--- config.mk ---
export PLATFORM = ihp-sg13g2
export DESIGN_NAME = debug_dump_tx
export DESIGN_NICKNAME = d
export VERILOG_FILES = /design/src/rtl/debug_dump_tx.sv
export SDC_FILE = /design/constraint.sdc
export NUM_CORES = 1
export LEC_CHECK = 0
export ABC_AREA = 0
export CAP_MARGIN = 20
export CORE_MARGIN = 25
export CORE_UTILIZATION = 49
export CTS_BUF_LIST = sg13g2_buf_4 sg13g2_buf_8
export DETAILED_ROUTE_END_ITERATION = 7
export DONT_BUFFER_PORTS = 1
export GPL_TIMING_DRIVEN = 0
export PLACE_DENSITY = 0.69
export SYNTH_ARGS = -nofsm -noshare
export SYNTH_HDL_FRONTEND = slang
export SYNTH_SLANG_ARGS = --single-unit
--- constraint.sdc ---
create_clock -name CLK -period 1.4 [get_ports CLK]
set_clock_uncertainty 0.05 [all_clocks]
set_input_delay 0.07 -clock CLK [delete_from_list [all_inputs] [get_ports CLK]]
set_output_delay 0.07 -clock CLK [all_outputs]
set_load 0.01 [all_outputs]
--- src/rtl/debug_dump_tx.sv ---
// Debug snapshot transmitter: HEADER, PC, register file, data memory over a byte link.
// Optional trailing XOR checksum byte when DUMP_CHECKSUM_EN is defined.
module debug_dump_tx #(
    parameter int         NUM_REGS = 32,
    parameter int         NUM_DM   = 32,
    parameter int         ADDR_W   = 5,
    parameter logic [7:0] HEADER   = 8'hA5
) (
    input  logic              CLK,
    input  logic              RESET,
    input  logic              START,
    input  logic [31:0]       PC,
    output logic [ADDR_W-1:0] RF_ADDR,
    input  logic [31:0]       RF_DATA,
    output logic [ADDR_W-1:0] DM_ADDR,
    input  logic [31:0]       DM_DATA,
    output logic [7:0]        TX_DATA,
    output logic              TX_VALID,
    input  logic              TX_READY,
    output logic              BUSY,
    output logic              DONE
);

    typedef enum logic [2:0] {
        S_IDLE,
        S_HDR,
        S_PCW,
        S_REGW,
        S_MEMW,
`ifdef DUMP_CHECKSUM_EN
        S_CSUM,
`endif
        S_FIN
    } state_t;

    localparam logic [ADDR_W-1:0] REG_LAST = ADDR_W'(NUM_REGS - 1);
    localparam logic [ADDR_W-1:0] DM_LAST  = ADDR_W'(NUM_DM - 1);

    state_t            state, state_d;
    logic [7:0]        tx_data, tx_data_d;
    logic              tx_valid, tx_valid_d;
    logic              busy, busy_d;
    logic              done, done_d;
    logic [ADDR_W-1:0] rf_addr, rf_addr_d;
    logic [ADDR_W-1:0] dm_addr, dm_addr_d;
    logic [ADDR_W-1:0] word_idx, word_idx_d;
    logic [31:0]       pc_q, pc_d;
    logic [31:0]       shreg, shreg_d;
    logic [1:0]        byte_cnt, byte_cnt_d;
`ifdef DUMP_CHECKSUM_EN
    logic [7:0]        csum, csum_d;
`endif

    logic        xfer;
    logic        last_byte;
    logic        ld;
    logic        sh;
    logic        fin;
    logic [31:0] ld_word;

    assign xfer      = tx_valid & TX_READY;
    assign last_byte = (byte_cnt == 2'd3);

    always_ff @(posedge CLK) begin
        if (!RESET) begin
            state <= S_IDLE;
        end else begin
            state <= state_d;
        end
    end

    // Addresses run one word ahead of the shift register so the next
    // word is already on RF_DATA/DM_DATA when the current one finishes.
    always_comb begin
        state_d    = state;
        busy_d     = busy;
        done_d     = 1'b0;
        rf_addr_d  = rf_addr;
        dm_addr_d  = dm_addr;
        word_idx_d = word_idx;
        pc_d       = pc_q;
        ld         = 1'b0;
        sh         = 1'b0;
        fin        = 1'b0;
        ld_word    = 32'h0;
`ifdef DUMP_CHECKSUM_EN
        csum_d     = csum;
`endif
        unique case (state)
            S_IDLE: begin
                if (START) begin
                    state_d    = S_HDR;
                    pc_d       = PC;
                    busy_d     = 1'b1;
                    word_idx_d = '0;
`ifdef DUMP_CHECKSUM_EN
                    csum_d     = 8'h00;
`endif
                end
            end
            S_HDR: begin
                if (xfer) begin
                    state_d = S_PCW;
                    ld      = 1'b1;
                    ld_word = pc_q;
                end
            end
            S_PCW: begin
                if (xfer && last_byte) begin
                    state_d    = S_REGW;
                    ld         = 1'b1;
                    ld_word    = RF_DATA;
                    word_idx_d = '0;
                    if (rf_addr != REG_LAST) begin
                        rf_addr_d = rf_addr + 1'b1;
                    end
                end else if (xfer) begin
                    sh = 1'b1;
                end
            end
            S_REGW: begin
                if (xfer && last_byte) begin
                    ld = 1'b1;
                    if (word_idx == REG_LAST) begin
                        state_d    = S_MEMW;
                        ld_word    = DM_DATA;
                        word_idx_d = '0;
                        if (dm_addr != DM_LAST) begin
                            dm_addr_d = dm_addr + 1'b1;
                        end
                    end else begin
                        ld_word    = RF_DATA;
                        word_idx_d = word_idx + 1'b1;
                        if (rf_addr != REG_LAST) begin
                            rf_addr_d = rf_addr + 1'b1;
                        end
                    end
                end else if (xfer) begin
                    sh = 1'b1;
                end
            end
            S_MEMW: begin
                if (xfer && last_byte) begin
                    if (word_idx == DM_LAST) begin
`ifdef DUMP_CHECKSUM_EN
                        state_d = S_CSUM;
`else
                        fin     = 1'b1;
`endif
                    end else begin
                        ld         = 1'b1;
                        ld_word    = DM_DATA;
                        word_idx_d = word_idx + 1'b1;
                        if (dm_addr != DM_LAST) begin
                            dm_addr_d = dm_addr + 1'b1;
                        end
                    end
                end else if (xfer) begin
                    sh = 1'b1;
                end
            end
`ifdef DUMP_CHECKSUM_EN
            S_CSUM: begin
                if (xfer) begin
                    fin = 1'b1;
                end
            end
`endif
            S_FIN: begin
                state_d = S_IDLE;
            end
            default: begin
                state_d = S_IDLE;
            end
        endcase

        if (fin) begin
            state_d   = S_FIN;
            busy_d    = 1'b0;
            done_d    = 1'b1;
            rf_addr_d = '0;
            dm_addr_d = '0;
        end
    end

    // Byte datapath: load, shift, or hold the presented byte.
    always_comb begin
        tx_data_d  = tx_data;
        tx_valid_d = tx_valid;
        shreg_d    = shreg;
        byte_cnt_d = byte_cnt;
        if (state == S_IDLE && START) begin
            tx_data_d  = HEADER;
            tx_valid_d = 1'b1;
        end
        if (ld) begin
            shreg_d    = ld_word;
            tx_data_d  = ld_word[31:24];
            byte_cnt_d = 2'd0;
        end else if (sh) begin
            shreg_d    = {shreg[23:0], 8'h00};
            tx_data_d  = shreg[23:16];
            byte_cnt_d = byte_cnt + 2'd1;
        end
`ifdef DUMP_CHECKSUM_EN
        if (state == S_MEMW && state_d == S_CSUM) begin
            tx_data_d = csum ^ tx_data;
        end
`endif
        if (fin) begin
            tx_valid_d = 1'b0;
        end
    end

`ifdef DUMP_CHECKSUM_EN
    logic payload_xfer;
    logic [7:0] csum_acc;

    assign payload_xfer = xfer && (state == S_PCW ||
                                   state == S_REGW ||
                                   state == S_MEMW);
    assign csum_acc = payload_xfer ? (csum_d ^ tx_data) : csum_d;
`endif

    always_ff @(posedge CLK) begin
        if (!RESET) begin
            tx_data  <= 8'h00;
            tx_valid <= 1'b0;
            busy     <= 1'b0;
            done     <= 1'b0;
            rf_addr  <= '0;
            dm_addr  <= '0;
            word_idx <= '0;
            pc_q     <= 32'h0;
            shreg    <= 32'h0;
            byte_cnt <= 2'd0;
`ifdef DUMP_CHECKSUM_EN
            csum     <= 8'h00;
`endif
        end else begin
            tx_data  <= tx_data_d;
            tx_valid <= tx_valid_d;
            busy     <= busy_d;
            done     <= done_d;
            rf_addr  <= rf_addr_d;
            dm_addr  <= dm_addr_d;
            word_idx <= word_idx_d;
            pc_q     <= pc_d;
            shreg    <= shreg_d;
            byte_cnt <= byte_cnt_d;
`ifdef DUMP_CHECKSUM_EN
            csum     <= csum_acc;
`endif
        end
    end

    assign TX_DATA  = tx_data;
    assign TX_VALID = tx_valid;
    assign BUSY     = busy;
    assign DONE     = done;
    assign RF_ADDR  = rf_addr;
    assign DM_ADDR  = dm_addr;

endmodule

### Yosys cells after proc, flatten, opt, wreduce, memory -nomap -nowiden

Index checks and enable logic that the tools add are counted.

| storage, ports and cells | value |
|---|---|
| bits in registers | 87 |
| input port bits | 100 |
| bits in writable memories | 0 |
| memory bits (read-only) | 0 |
| word-level logic and storage cells | 107 |
| memories | 0 |
| output and inout port bits | 21 |
| latch bits | 0 |

| cells by class | value |
|---|---|
| muxes and demuxes | 48 |
| div/mod/pow operators | 0 |
| $add $sub $neg | 4 |
| eq/ne operators | 22 |
| reductions and logical operators | 18 |
| order comparisons | 0 |
| bitwise operators | 3 |
| multiply operators | 0 |
| shift-type cells | 0 |

Operators by type and width:

| cell | count |
|---|---|
| $mux W32 | 6 |
| $pmux W32 S4 | 1 |
| $mux W5 | 15 |
| $mux W24 | 2 |
| $mux W8 | 3 |
| $pmux W5 S2 | 2 |
| $pmux W5 S4 | 1 |
| $mux W3 | 6 |
| $ne A2 B2 Y1 const B | 9 |
| $reduce_and A6 Y1 | 3 |
| $add A5 B1 Y5 const B | 3 |
| $ne A3 B3 Y1 const B | 5 |
| $pmux W3 S5 | 1 |
| $mux W1 | 10 |
| $ne A5 B5 Y1 const B | 2 |
| $eq A3 B2 Y1 const B | 2 |
| $reduce_bool A2 Y1 | 3 |
| $reduce_or A2 Y1 | 3 |
| $eq A5 B5 Y1 const B | 1 |
| $reduce_and A5 Y1 | 1 |
| $reduce_and A4 Y1 | 1 |
| $reduce_bool A4 Y1 | 1 |
| $eq A3 B1 Y1 const B | 1 |
| $eq A3 B3 Y1 const B | 1 |
| other kinds (10) | 12 |

### Depth between registers and ports, before layout

Gate-level depths: netlist of the first run.

| depth | value |
|---|---|
| word-level depth | 6 |
| gate-level depth with buffers | 9 |
| depth with buffers taken out | 5 |

### Least setup slack after synthesis of the first run

Ideal clock, no wire load.

| timing | value |
|---|---|
| path kind | flip-flop to flip-flop |
| start point | register tx_valid, in the netlist TX_VALID |
| end point | register shreg[10] |
| arrival time | 1.178 ns |
| setup slack | 0.034 ns |
| stages on the path, launching flop included | 10 |
| period minus slack after synthesis | 1.366 ns |
| required time | 1.211 ns |
| cell sequence | dfrbpq_1 -> and4_1 -> buf_8 -> and3_1 -> a221oi_1 -> buf_4 -> and2_1 -> buf_8 -> buf_16 -> a221oi_1 |

| between the ends | value |
|---|---|
| cells in the longest elaborated chain, start to end | 5 |
| elaborated cells between the ends (all ways) | 15 |
| classes of those cells | mux (12); bitwise (1); reduce/logical (2) |

RTL lines:

| element | RTL line | source |
|---|---|---|
| start, declared | 41 | `logic tx_valid, tx_valid_d;` |
| start signal, assigned | 242 | `tx_valid <= tx_valid_d;` |
| $and A1 B1 Y1 * | 61 | `assign xfer = tx_valid & TX_READY;` |
| $logic_and A1 B1 Y1 or $mux W1 (tied branches) | - |  |
| $mux W32 (tied with other cells) | 143 | `if (xfer && last_byte) begin` |
| $pmux W32 S4 (tied with other cells) | 89 | `unique case (state)` |
| $mux W24 or $reduce_bool A2 Y1 (tied branches) | - |  |
| end signal, assigned | 249 | `shreg <= shreg_d;` |
| end, declared | 48 | `logic [31:0] shreg, shreg_d;` |

Mark *: on every way between the ends. The rest lies on a longest branch, timed or not.
A chain may end at the register's enable or synchronous reset.

### Final worst setup path of the first run

| timing | value |
|---|---|
| start point | register tx_valid, in the netlist TX_VALID |
| end point | register shreg[18] |

Same word-level chain as after synthesis.

==> tab_implementation.tex, run 1 <==
\begin{tabular}{lr}
\hline
Metric & Value \\
\hline
\multicolumn{2}{l}{\textbf{Outcome}} \\
\quad Run status & finished, violations left \\
\quad Violations in the final reports & hold timing, fanout limit, setup timing \\
\multicolumn{2}{l}{\textbf{Worst setup path}} \\
\quad Destination of the worst register-to-register timing path & shreg[18] \\
\quad Largest driver fanout on the critical path & 8 \\
\quad Kind of end point of the critical path & flip-flop \\
\quad Critical path data arrival time & 1.76 ns \\
\quad Capturing element of the worst setup path & shreg[18] \\
\quad Startpoint of the worst register-to-register path & TX\_VALID \\
\quad Worst setup startpoint & TX\_VALID \\
\quad WS Path Type & flip-flop to flip-flop \\
\quad Setup crit start kind & flip-flop \\
\quad Required time at the worst-slack endpoint & $\sim$1.5 ns \\
\quad Worst-case reg-to-reg path depth & 9 \\
\quad Reg-to-reg slack, setup & -0.22 ns \\
\multicolumn{2}{l}{\textbf{Logic synthesis}} \\
\quad Sequential area share after synthesis & 0.494 \\
\quad Cell count after synthesis & 512 \\
\quad YS warnings & 1 \\
\quad Synthesized area per cell & roughly 17 um2 \\
\quad Flip-flop and latch count after synthesis & 86 \\
\quad Distinct cell type count after synthesis & 34 \\
\quad Total standard cell area after synthesis & 0.00853 mm2 \\
\multicolumn{2}{l}{\textbf{Placement}} \\
\quad Detailed-placement wirelength estimate & roughly 18 mm \\
\quad Port Buffer Count & 0 \\
\quad Dpl cell area & 0.00940 mm2 \\
\quad Placed cell count & 633 \\
\quad Weighted congestion reported at the end of routability-driven placement & approximately 0.6 \\
\quad Post-Place Worst Slack & -0.851 ns \\
\multicolumn{2}{l}{\textbf{Clock tree}} \\
\quad CTS tree & done \\
\quad CTS buffer count & 17 \\
\quad Clk pin slew, worst setup/hold paths & 0.04 ns \\
\quad Latest clock arrival within the worst-skew pair & 0.34 ns \\
\quad Clk root buf & buf\_4 \\
\quad Buffers from clock root to sink, at most & 2 \\
\quad H-Tree Level Count & 4 \\
\quad CTS sink count & 86 \\
\multicolumn{2}{l}{\textbf{Route}} \\
\quad Detail-routed via count per cell & 6.34 \\
\quad Routed length per placed instance & between 30 and 40 um \\
\quad DRC Markers & 0 \\
\quad Number of DRC violations after detailed-routing iteration 0 & roughly 400 \\
\quad Via Count & $\sim$5000 \\
\quad Remaining antenna violation count after routing & 0 \\
\quad Detailed-router iteration count before antenna repair & 5 \\
\quad Detailed Route WL & 25.6 mm \\
\multicolumn{2}{l}{\textbf{STA}} \\
\quad Unrepaired setup endpoints after global routing & yes \\
\quad Final count of pins violating max slew & 0 \\
\quad Slew at the pin with the worst max-slew slack & 0.269 ns \\
\quad Setup slack of the critical path after layout & -0.223 ns \\
\quad Min cycle time layout & 1.62 ns \\
\quad Worst slew margin relative to its limit & 0.893 \\
\quad Hold Fails Final Rpt & 1 \\
\quad Fmax achieved & 616 MHz \\
\quad Fraction of the cycle the final worst path needs & 1.16 \\
\quad Number of endpoints failing setup at the final stage & 45 \\
\quad Minimum hold slack & -0.000736 ns \\
\quad Number of max-fanout violations in the final report & 1 \\
\multicolumn{2}{l}{\textbf{Die}} \\
\quad Io pins & 121 \\
\quad Area of the core & approximately 0.017 mm2 \\
\quad Vertical die dimension & about 180 um \\
\quad Total number of tap cells & 0 \\
\quad Number of core rows & 34 \\
\quad Die Area & between 0.03 and 0.04 mm2 \\
\quad Initial cell density of the core & 0.506 \\
\quad Die width & around 180 um \\
\multicolumn{2}{l}{\textbf{GRT}} \\
\quad GR Overflow Total & 0 \\
\quad Global routing usage summed across all routing layers & 0.103 \\
\quad Largest net degree at the start of global routing & 17 \\
\quad Global-route wire length before repair & 37.4 mm \\
\quad Antenna violations before repair & 0 \\
\quad Vias in the first global route & 4949 \\
\multicolumn{2}{l}{\textbf{Final layout}} \\
\quad Fraction of final layout cells with drive strength greater than 1 & 0.144 \\
\quad Final design utilization & 0.744 \\
\quad Diode count & 0 \\
\quad Count of filler cells inserted in the layout & about 690 \\
\quad Cell area after layout & 0.0125 mm2 \\
\quad Total number of nets in the final design & 885 \\
\quad Post-route non-filler standard cell count & 793 \\
\quad Area grow syn2layout & 46.9\% \\
\multicolumn{2}{l}{\textbf{Pwr}} \\
\quad Power density over the cells & roughly 450 mW/mm2 \\
\quad Net switching component of the power & 0.983 mW \\
\quad Internal power of the cells & 4.63 mW \\
\quad Leakage & 392 nW \\
\quad Combinational share of power & 0.096 \\
\quad IR Drop Worst-Case VDD & 5.26 mV \\
\quad Clock network fraction of total power & 0.280 \\
\quad Fraction of power spent switching nets & 0.175 \\
\quad Sequential power share & 0.624 \\
\multicolumn{2}{l}{\textbf{Min path}} \\
\quad Class of the most critical hold timing path & input pin to flip-flop \\
\multicolumn{2}{l}{\textbf{Run}} \\
\quad Max-capacitance violation count & 0 \\
\hline
\end{tabular}
[worst max-delay path: stages (launching register included)]
cell,delay (ns)
dfrbpq_2,0.25
and4_2,0.24
and3_1,0.18
a221oi_1,0.11
buf_4,0.13
and2_2,0.10
buf_8,0.09
buf_16,0.07
buf_8,0.08
a221oi_1,0.17
[kinds of logic after synthesis]
| logic type | count (synthesis) | synth area share |
|---|---|---|
| AOI/OAI and AO/OA | 165 | 0.218 |
| and+or+nand+nor | 160 | 0.165 |
| buffers and inverters | 95 | 0.112 |
| DFF | 86 | 0.494 |
| muxes | 4 | 0.00851 |
| xor gates and xnor gates | 1 | 0.00170 |
| other | 1 | 0.000851 |
[through the flow]
stage	hold slack [ns]	TNS, ns	power, mW
2_1_floorplan	0.107	0	3.73
3_3_place_gp	0.112	-3.49	3.80
3_5_place_dp	0.112	-30.13	3.83
4_1_cts	-0.0594	-6.44	5.59
5_1_grt	-0.000476	-9.85	5.76
6_report	-0.000736	-6.39	5.61
[flip-flops by register name, summed over array words and instances, names as in the netlist]
name      count
TX_DATA       8
pc_q         32
TX_VALID      1
word_idx      5
DM_ADDR       5
shreg        24
RF_ADDR       5
DONE          1
state         3
byte_cnt      2
[placed cells by master, fill, tap and decap left out, drive strengths merged]
cell,instances
nand2b,1
o21ai,31
nand4,6
mux2,4
and3,2
nand2,73
nor3,4
tiehi,86
dfrbpq,86
inv,56
a22oi,23
nand3,7
or2,3
nor2,15
a221oi,58
buf,136
xnor2,1
nor4,2
or3,2
and2,33
and4,5
nor2b,3
a21o,1
a21oi,52
dlygate4sd3,99
nand3b,4
[cells in the mapped netlist]
cell	number	area share
nor4_1	1	0.0013
or3_1	2	0.0030
nor2b_2	2	0.0030
nand3b_1	4	0.0060
and2_1	33	0.035
buf_1	21	0.018
nand2b_1	1	0.0011
nand4_1	6	0.0077
xnor2_1	1	0.0017
inv_2	1	0.00085
buf_16	4	0.021
buf_4	7	0.012
a21oi_1	52	0.055
inv_1	45	0.029
buf_8	8	0.022
nor2b_1	1	0.0011
or2_1	3	0.0032
nor3_1	4	0.0043
and4_1	5	0.0085
a22oi_1	23	0.029
and3_1	2	0.0030
nor2_1	12	0.010
nand2_1	70	0.060
nand3_1	7	0.0074
nand2_2	3	0.0038
nor4_2	1	0.0026
mux2_1	4	0.0085
buf_2	9	0.0096
o21ai_1	31	0.033
a221oi_1	58	0.099
tiehi	1	0.00085
nor2_2	3	0.0038
a21o_1	1	0.0015
dfrbpq_1	86	0.49
[how the worst min path moves through the flow]
stage | from | to | cells past startpoint
2_1_floorplan | RESET | state[2] | 1
3_3_place_gp | RESET | state[2] | 1
3_5_place_dp | RESET | state[2] | 1
4_1_cts | RF_DATA[18] | shreg[18] | 2
5_1_grt | START | pc_q[15] | 5
6_report | START | pc_q[15] | 5
[cell type report]
class                   instances  area (um2)  share of cell area
flip-flops and latches         86        4220               0.337
multi-input cells             330        3420               0.273
repair buffers                171        2750               0.220
plain buffers                  47         809              0.0646
tie cells                      86         624              0.0498
clock buffers                  17         392              0.0313
inverters                      46         252              0.0201
clock inverters                10        54.4             0.00434
[power groups by stage]
stage | clock, mW | combinational, mW | sequential [mW]
6_report | 1.57 | 0.536 | 3.50
5_1_grt | 1.67 | 0.578 | 3.51
4_1_cts | 1.59 | 0.499 | 3.50
3_5_place_dp | 0 | 0.289 | 3.54
3_3_place_gp | 0 | 0.260 | 3.53
2_1_floorplan | 0 | 0.209 | 3.52
[repair_timing]
action                     in CTS  in global routing
hold buffers                   98                  1
hold endpoints to repair       69                  1
setup endpoints to repair      77                 75
gates resized for setup        92                 34
setup buffers                  26                 13
pin swaps                      58                 22
gates cloned                    0                  0
[routing by layer]
metal   routed length, um  up-vias  track usage
Metal1                  -     2363            -
Metal2              13300     2376        0.266
Metal3              10400      277        0.151
Metal4               1670       14      0.00686
Metal5                145        -            0
(Power assumes the default switching activity.)
==> run 2: changes to the inputs <==
--- a/config.mk
+++ b/config.mk
@@ -13,7 +13,7 @@
 export DETAILED_ROUTE_END_ITERATION = 7
 export DONT_BUFFER_PORTS = 1
 export GPL_TIMING_DRIVEN = 0
-export PLACE_DENSITY = 0.69
+export PLACE_DENSITY = 0.8
 export SYNTH_ARGS = -nofsm -noshare
 export SYNTH_HDL_FRONTEND = slang
 export SYNTH_SLANG_ARGS = --single-unit
==> tab_implementation.tex, run 2 (same netlist as run 1, synthesis figures left out) <==
\begin{tabular}{lr}
\hline
Metric & Value \\
\hline
\multicolumn{2}{l}{\textbf{Final layout}} \\
\quad Final design utilization & 0.748 (was 0.744) \\
\quad Diode count & 0 (unchanged) \\
\quad Fraction of final layout cells with drive strength greater than 1 & 0.142 (was 0.144) \\
\quad Top register by number of flip-flops & pc\_q (unchanged) \\
\quad Commonest non-fill, non-tap cell in the layout & dlygate4sd3\_1 (unchanged) \\
\quad Count of filler cells inserted in the layout & 636 (was 688) \\
\quad Most used cells in the layout excluding fill and tap cells & dlygate4sd3\_1 (98), tiehi (86), dfrbpq\_1 (81), nand2\_1 (69), a221oi\_1 (58) (was dlygate4sd3\_1 (99), tiehi (86), dfrbpq\_1 (81), nand2\_1 (67), a221oi\_1 (58)) \\
\quad Area grow syn2layout & 47.8\% (was 46.9\%) \\
\quad Post-route non-filler standard cell count & 797 (was 793) \\
\quad Total number of nets in the final design & 889 (was 885) \\
\quad Max reg flops & 32 (unchanged) \\
\multicolumn{2}{l}{\textbf{STA}} \\
\quad Hold Fails Final Rpt & 0 (was 1) \\
\quad Fraction of the cycle the final worst path needs & 1.27 (was 1.16) \\
\quad Minimum hold slack & 0.0380 ns (was -0.000736 ns) \\
\quad Fmax achieved & 562 MHz (was 616 MHz) \\
\quad Worst slew margin relative to its limit & 0.881 (was 0.893) \\
\quad Min cycle time layout & 1.78 ns (was 1.62 ns) \\
\quad Unrepaired setup endpoints after global routing & yes (unchanged) \\
\quad Number of endpoints failing setup at the final stage & 45 (unchanged) \\
\quad Slew at the pin with the worst max-slew slack & 0.298 ns (was 0.269 ns) \\
\quad Final count of pins violating max slew & 0 (unchanged) \\
\quad Number of max-fanout violations in the final report & 1 (unchanged) \\
\quad Fin Setup TNS & -11.24 ns (was -6.39 ns) \\
\quad Setup slack of the critical path after layout & -0.380 ns (was -0.223 ns) \\
\multicolumn{2}{l}{\textbf{Pwr}} \\
\quad Leakage & 397 nW (was 392 nW) \\
\quad Post-layout power & 5.67 mW (was 5.61 mW) \\
\quad Power density over the cells & 450 mW/mm2 (was 448 mW/mm2) \\
\quad IR Drop Worst-Case VDD & 13.1 mV (was 5.26 mV) \\
\multicolumn{2}{l}{\textbf{GRT}} \\
\quad Largest net degree at the start of global routing & 17 (unchanged) \\
\quad Vias in the first global route & 5056 (was 4949) \\
\quad Global routing usage summed across all routing layers & 0.106 (was 0.103) \\
\quad Global-route wire length before repair & 38.9 mm (was 37.4 mm) \\
\quad GR Overflow Total & 0 (unchanged) \\
\quad Antenna violations before repair & 0 (unchanged) \\
\multicolumn{2}{l}{\textbf{Route}} \\
\quad Wire length on Metal4 & 2.99 mm (was 1.67 mm) \\
\quad Detailed Route WL & 28.2 mm (was 25.6 mm) \\
\quad Remaining antenna violation count after routing & 0 (unchanged) \\
\quad Detail-routed via count per cell & 6.70 (was 6.34) \\
\quad Top routing layer in use & Metal5 (unchanged) \\
\quad Metal3 Wirelength & 11.5 mm (was 10.4 mm) \\
\quad Routed length per placed instance & 35.4 um (was 32.3 um) \\
\quad Detailed-router iteration count before antenna repair & 5 (unchanged) \\
\quad Number of DRC violations after detailed-routing iteration 0 & 561 (was 395) \\
\quad WL Metal2 & 13.8 mm (was 13.3 mm) \\
\quad DRC Markers & 0 (unchanged) \\
\quad Via Count & 5339 (was 5030) \\
\multicolumn{2}{l}{\textbf{Worst setup path}} \\
\quad Kind of end point of the critical path & flip-flop (unchanged) \\
\quad Setup crit start kind & flip-flop (unchanged) \\
\quad Worst setup startpoint & TX\_VALID (unchanged) \\
\quad Startpoint of the worst register-to-register path & TX\_VALID (unchanged) \\
\quad WS Path Type & flip-flop to flip-flop (unchanged) \\
\quad Largest driver fanout on the critical path & 8 (unchanged) \\
\quad Critical path data arrival time & 1.93 ns (was 1.76 ns) \\
\quad Required time at the worst-slack endpoint & 1.55 ns (was 1.54 ns) \\
\multicolumn{2}{l}{\textbf{Run}} \\
\quad Max-capacitance violation count & 0 (unchanged) \\
\multicolumn{2}{l}{\textbf{Clock tree}} \\
\quad H-Tree Level Count & 4 (unchanged) \\
\quad CTS sink count & 86 (unchanged) \\
\quad CTS buffer count & 17 (unchanged) \\
\quad Buffers from clock root to sink, at most & 2 (unchanged) \\
\quad CTS tree & done (unchanged) \\
\quad Latest clock arrival within the worst-skew pair & 0.34 ns (about the same) \\
\quad Clk root buf & buf\_4 (unchanged) \\
\quad Clk pin slew, worst setup/hold paths & 0.04 ns (about the same) \\
\multicolumn{2}{l}{\textbf{Die}} \\
\quad Die Area & 0.0331 mm2 (unchanged) \\
\quad Total number of tap cells & 0 (unchanged) \\
\quad Io pins & 121 (unchanged) \\
\quad Vertical die dimension & 182 um (unchanged) \\
\quad Area of the core & 0.0168 mm2 (unchanged) \\
\quad Initial cell density of the core & 0.506 (unchanged) \\
\quad Number of core rows & 34 (unchanged) \\
\quad Die width & 182 um (unchanged) \\
\multicolumn{2}{l}{\textbf{Placement}} \\
\quad Detailed-placement wirelength estimate & 18.2 mm (about the same) \\
\quad Placed cell count & 633 (unchanged) \\
\quad Port Buffer Count & 0 (unchanged) \\
\quad Weighted congestion reported at the end of routability-driven placement & 0.626 (was 0.597) \\
\multicolumn{2}{l}{\textbf{Min path}} \\
\quad Class of the most critical hold timing path & input pin to flip-flop (unchanged) \\
\quad Critical hold path startpoint & START (unchanged) \\
\multicolumn{2}{l}{\textbf{Outcome}} \\
\quad Run status & finished, violations left (unchanged) \\
\quad Violations in the final reports & fanout limit, setup timing (was hold timing, fanout limit, setup timing) \\
\hline
\end{tabular}
==> run 2: cell count changes in the layout (fill, tap and decap cells not counted), moves of 2 or more <==
cell	delta
nand2_2	-2
and2_2	-2
buf_4	-3
buf_1	+2
nand2_1	+2
buf_8	+5
and2_1	+2
==> run 2: cell type report <==
type,instances,area [um2],area share
clock buffer,17,392,0.0311
inverter,46,252,0.0200
multi-input combinational,330,3420,0.271
timing repair buffer,175,2840,0.225
sequential,86,4220,0.335
clock inverter,10,54.4,0.00432
buffer,47,804,0.0638
tie,86,624,0.0495
==> run 2: report_power, final <==
part | switching [mW] | internal (mW)
Sequential | 0.0524 | 3.46
Combinational | 0.266 | 0.300
Clock | 0.715 | 0.885
==> run 2: per-layer routing <==
layer | GRT usage | up-vias
Metal5 | 0 | -
Metal2 | 0.273 | 2578
Metal1 | - | 2381
Metal3 | 0.155 | 376
Metal4 | 0.00807 | 4
==> run 2: timing repair <==
action / in CTS / in global routing
hold buffers: 98 / 0
gates resized for setup: 73 / 48
pin swaps: 49 / 40
cloned: 0 / 0
setup buffers: 25 / 21
hold endpoints to repair: 68 / 0
setup endpoints to repair: 62 / 80
==> run 2: metrics by stage <==
step,cell area [um2],setup WS (ns)
floorplan,9140,0.0337
global placement,9140,-0.130
detailed placement,9400,-0.862
CTS,12200,-0.311
global route,12600,-0.462
finish,12600,-0.380
==> run 2: path summary, 6_finish.rpt <==
| path | slack [ns] | end | cells after the start |
|---|---|---|---|
| setup / recovery | -0.38 | shreg[21] | 12 |
| hold / removal | 0.04 | pc_q[17] | 4 |
| setup reg to reg | -0.38 | shreg[21] | 12 |
| hold reg to reg | 0.26 | pc_q[17] | 2 |
==> run 2: worst max-delay path: stages, from the launching register on <==
cell and delay [ns]:
dfrbpq_2 0.24, and4_1 0.19, buf_8 0.09, buf_16 0.07, nand3_1 0.11, o21ai_1 0.16
buf_4 0.14, buf_16 0.08, buf_1 0.09, buf_8 0.09, buf_16 0.07, a221oi_1 0.10
a221oi_1 0.15
==> run 3: changes to the inputs <==
--- a/config.mk
+++ b/config.mk
@@ -5,11 +5,12 @@
 export SDC_FILE = /design/constraint.sdc
 export NUM_CORES = 1
 export LEC_CHECK = 0
-export ABC_AREA = 0
+export ABC_AREA = 1
 export CAP_MARGIN = 20
 export CORE_MARGIN = 25
 export CORE_UTILIZATION = 49
 export CTS_BUF_LIST = sg13g2_buf_4 sg13g2_buf_8
+export CTS_CLUSTER_DIAMETER = 60
 export DETAILED_ROUTE_END_ITERATION = 7
 export DONT_BUFFER_PORTS = 1
 export GPL_TIMING_DRIVEN = 0
==> tab_implementation.tex, run 3 <==
\begin{tabular}{lr}
\hline
Metric & Value \\
\hline
\multicolumn{2}{l}{\textbf{Pwr}} \\
\quad Post-layout power & 7.82 mW (was 5.67 mW) \\
\quad Power density over the cells & 574 mW/mm2 (was 450 mW/mm2) \\
\quad IR Drop Worst-Case VDD & 10.8 mV (was 13.1 mV) \\
\quad Leakage & 410 nW (was 397 nW) \\
\multicolumn{2}{l}{\textbf{Route}} \\
\quad Via Count & 6207 (was 5339) \\
\quad Number of DRC violations after detailed-routing iteration 0 & 676 (was 561) \\
\quad Detailed Route WL & 30.6 mm (was 28.2 mm) \\
\quad DRC Markers & 0 (unchanged) \\
\quad Remaining antenna violation count after routing & 0 (unchanged) \\
\quad Detailed-router iteration count before antenna repair & 5 (unchanged) \\
\quad Routed length per placed instance & 30.5 um (was 35.4 um) \\
\quad Detail-routed via count per cell & 6.18 (was 6.70) \\
\multicolumn{2}{l}{\textbf{Final layout}} \\
\quad Diode count & 0 (unchanged) \\
\quad Final design utilization & 0.756 (was 0.748) \\
\quad Fraction of final layout cells with drive strength greater than 1 & 0.183 (was 0.142) \\
\quad Count of filler cells inserted in the layout & 671 (was 636) \\
\quad Cell area after layout & 0.0136 mm2 (was 0.0126 mm2) \\
\quad Combined flip-flop and latch cell area & 0.00422 mm2 (about the same) \\
\quad Post-route non-filler standard cell count & 1004 (was 797) \\
\quad Most used cells in the layout excluding fill and tap cells & nand2\_1 (108), dlygate4sd3\_1 (99), buf\_1 (89), tiehi (86), dfrbpq\_1 (80) (was dlygate4sd3\_1 (98), tiehi (86), dfrbpq\_1 (81), nand2\_1 (69), a221oi\_1 (58)) \\
\quad Area grow syn2layout & 47.7\% (was 47.8\%) \\
\quad Area taken by multi-input logic gates & 0.00438 mm2 (was 0.00342 mm2) \\
\quad Top register by number of flip-flops & pc\_q (unchanged) \\
\quad Max reg flops & 32 (unchanged) \\
\quad Commonest non-fill, non-tap cell in the layout & nand2\_1 (was dlygate4sd3\_1) \\
\quad Total number of nets in the final design & 1096 (was 889) \\
\multicolumn{2}{l}{\textbf{Clock tree}} \\
\quad Latest clock arrival within the worst-skew pair & 0.35 ns (was 0.34 ns) \\
\quad H-Tree Level Count & 4 (unchanged) \\
\quad Clk pin slew, worst setup/hold paths & 0.04 ns (about the same) \\
\quad Buffers from clock root to sink, at most & 2 (unchanged) \\
\quad CTS sink count & 86 (unchanged) \\
\quad CTS tree & done (unchanged) \\
\quad Clk root buf & buf\_4 (unchanged) \\
\quad CTS buffer count & 17 (unchanged) \\
\multicolumn{2}{l}{\textbf{Logic synthesis}} \\
\quad Prevailing post-synth register cell & dfrbpq\_1 (unchanged) \\
\quad Post-synth top cells & nand2\_1 (133), dfrbpq\_1 (86), nand3\_1 (79), nor2\_1 (70), a21oi\_1 (68) (was dfrbpq\_1 (86), nand2\_1 (70), a221oi\_1 (58), a21oi\_1 (52), inv\_1 (45)) \\
\quad Sequential area share after synthesis & 0.457 (was 0.494) \\
\quad YS warnings & 1 (unchanged) \\
\quad Flip-flop and latch count after synthesis & 86 (unchanged) \\
\quad Distinct cell type count after synthesis & 28 (was 34) \\
\quad Largest cells by area after synthesis & dfrbpq\_1 (46\%), nand2\_1 (10\%), nand3\_1 (7.8\%) (was dfrbpq\_1 (49\%), a221oi\_1 (9.9\%), nand2\_1 (6.0\%)) \\
\quad Total standard cell area after synthesis & 0.00923 mm2 (was 0.00853 mm2) \\
\quad Area share of the largest cell type after synthesis & 0.457 (was 0.494) \\
\quad Dominant cell by count in the synthesized netlist & nand2\_1 (was dfrbpq\_1) \\
\quad Synthesized area per cell & 13.6 um2 (was 16.7 um2) \\
\quad Cell count after synthesis & 678 (was 512) \\
\quad Yosys top cell by area & dfrbpq\_1 (unchanged) \\
\multicolumn{2}{l}{\textbf{STA}} \\
\quad Fmax achieved & 646 MHz (was 562 MHz) \\
\quad Slew at the pin with the worst max-slew slack & 0.238 ns (was 0.298 ns) \\
\quad Setup slack of the critical path after layout & -0.148 ns (was -0.380 ns) \\
\quad Hold Fails Final Rpt & 0 (unchanged) \\
\quad Fraction of the cycle the final worst path needs & 1.11 (was 1.27) \\
\quad Min cycle time layout & 1.55 ns (was 1.78 ns) \\
\quad Number of endpoints failing setup at the final stage & 46 (was 45) \\
\quad Worst slew margin relative to its limit & 0.905 (was 0.881) \\
\quad Final count of pins violating max slew & 0 (unchanged) \\
\quad Unrepaired setup endpoints after global routing & yes (unchanged) \\
\quad Fin Setup TNS & -3.72 ns (was -11.24 ns) \\
\quad Number of max-fanout violations in the final report & 1 (unchanged) \\
\multicolumn{2}{l}{\textbf{Placement}} \\
\quad Dpl cell area & 0.0101 mm2 (was 0.00940 mm2) \\
\quad Port Buffer Count & 0 (unchanged) \\
\quad Placed cell count & 801 (was 633) \\
\quad Weighted congestion reported at the end of routability-driven placement & 0.548 (was 0.626) \\
\quad Detailed-placement wirelength estimate & 19.2 mm (was 18.2 mm) \\
\multicolumn{2}{l}{\textbf{Die}} \\
\quad Area of the core & 0.0180 mm2 (was 0.0168 mm2) \\
\quad Number of core rows & 35 (was 34) \\
\quad Vertical die dimension & 187 um (was 182 um) \\
\quad Initial cell density of the core & 0.512 (was 0.506) \\
\quad Die width & 187 um (was 182 um) \\
\quad Die Area & 0.0351 mm2 (was 0.0331 mm2) \\
\quad Io pins & 121 (unchanged) \\
\quad Total number of tap cells & 0 (unchanged) \\
\multicolumn{2}{l}{\textbf{GRT}} \\
\quad Largest net degree at the start of global routing & 17 (unchanged) \\
\quad Antenna violations before repair & 0 (unchanged) \\
\quad Vias in the first global route & 5755 (was 5056) \\
\quad Global-route wire length before repair & 42.6 mm (was 38.9 mm) \\
\quad Global routing usage summed across all routing layers & 0.107 (was 0.106) \\
\quad GR Overflow Total & 0 (unchanged) \\
\multicolumn{2}{l}{\textbf{Run}} \\
\quad Max-capacitance violation count & 0 (unchanged) \\
\multicolumn{2}{l}{\textbf{Worst setup path}} \\
\quad WS Path Type & flip-flop to flip-flop (unchanged) \\
\quad Setup crit start kind & flip-flop (unchanged) \\
\quad Critical path data arrival time & 1.72 ns (was 1.93 ns) \\
\quad Required time at the worst-slack endpoint & 1.57 ns (was 1.55 ns) \\
\quad Largest driver fanout on the critical path & 6 (was 8) \\
\quad Kind of end point of the critical path & flip-flop (unchanged) \\
\multicolumn{2}{l}{\textbf{Min path}} \\
\quad Class of the most critical hold timing path & input pin to flip-flop (unchanged) \\
\multicolumn{2}{l}{\textbf{Outcome}} \\
\quad Violations in the final reports & fanout limit, setup timing (unchanged) \\
\quad Run status & finished, violations left (unchanged) \\
\hline
\end{tabular}
[run 3: cell types whose count changed in the layout (fill, tap and decap cells not counted), sizes merged, moves of 21 or more]
cell    delta
nand3     +72
nand2     +70
nor2      +60
a221oi    -58
buf       +33
and2      -32
o21ai     +30
a22oi     -23
inv       +21
[run 3: final timing paths]
kind | from | end | slack, ns | depth (start not counted)
worst min-delay path | PC[4] | pc_q[4] | 0.15 | 3
worst max register to register | byte_cnt[0] | word_idx[2] | -0.15 | 12
worst min register to register | pc_q[27] | pc_q[27] | 0.25 | 2
worst max-delay path | byte_cnt[0] | word_idx[2] | -0.15 | 12
[run 3: final cells by class]
type / count / area share
clock buffers: 17 / 0.0288
multi-input cells: 482 / 0.321
flip-flops and latches: 86 / 0.310
plain buffers: 38 / 0.0406
clock inverters: 10 / 0.00399
repair buffers: 218 / 0.221
inverters: 67 / 0.0290
tie cells: 86 / 0.0458
[run 3: repair_timing]
action	4_1_cts	5_1_grt
hold buffers	99	0
pin swaps	36	47
resized for setup	72	107
endpoints found under the hold margin	67	0
setup buffers	60	35
endpoints found under the setup margin	68	80
[run 3: cells by family (layout without fill, tap and decap cells)]
| kind of cell | after synthesis | count (layout) | synth area share |
|---|---|---|---|
| AND/OR/NAND/NOR | 345 | 345 | 0.308 |
| AO/OA/AOI/OAI | 130 | 130 | 0.128 |
| buffers and inverters | 109 | 350 | 0.0952 |
| flip-flops | 86 | 86 | 0.457 |
| XOR/XNOR | 7 | 7 | 0.0110 |
| other | 1 | 86 | 0.000787 |
[run 3: critical path, cell delays in order (launching register included)]
cell and delay (ns):
dfrbpq_1 0.25, nand2_2 0.10, nor2_2 0.14, buf_1 0.10
buf_2 0.08, buf_2 0.07, nor2_2 0.04, nor2_2 0.08
inv_2 0.06, nor2_2 0.13, nand2_2 0.17, nand2_2 0.08
a21oi_2 0.06
[run 3: power breakdown]
group	total [mW]	internal [mW]	switching, mW
registers	4.09	3.90	0.190
clock network	1.59	0.885	0.705
logic	2.14	0.961	1.18
[run 3: metal layers]
| layer | wire, um | up-vias | part of all wire | GRT usage |
|---|---|---|---|---|
| Metal1 | - | 2828 | - | - |
| Metal2 | 15300 | 2882 | 0.50 | 0.280 |
| Metal3 | 12100 | 486 | 0.39 | 0.155 |
| Metal4 | 3200 | 11 | 0.10 | 0.00845 |
| Metal5 | 52 | - | 0.0017 | 0 |
[run 3: per-stage QoR]
step	hold slack, ns	worst slack [ns]
6_report	0.153	-0.148
5_1_grt	0.138	-0.236
4_1_cts	0.0339	-0.0354
3_5_place_dp	0.124	-0.791
3_3_place_gp	0.121	-0.138
2_1_floorplan	0.119	0.114
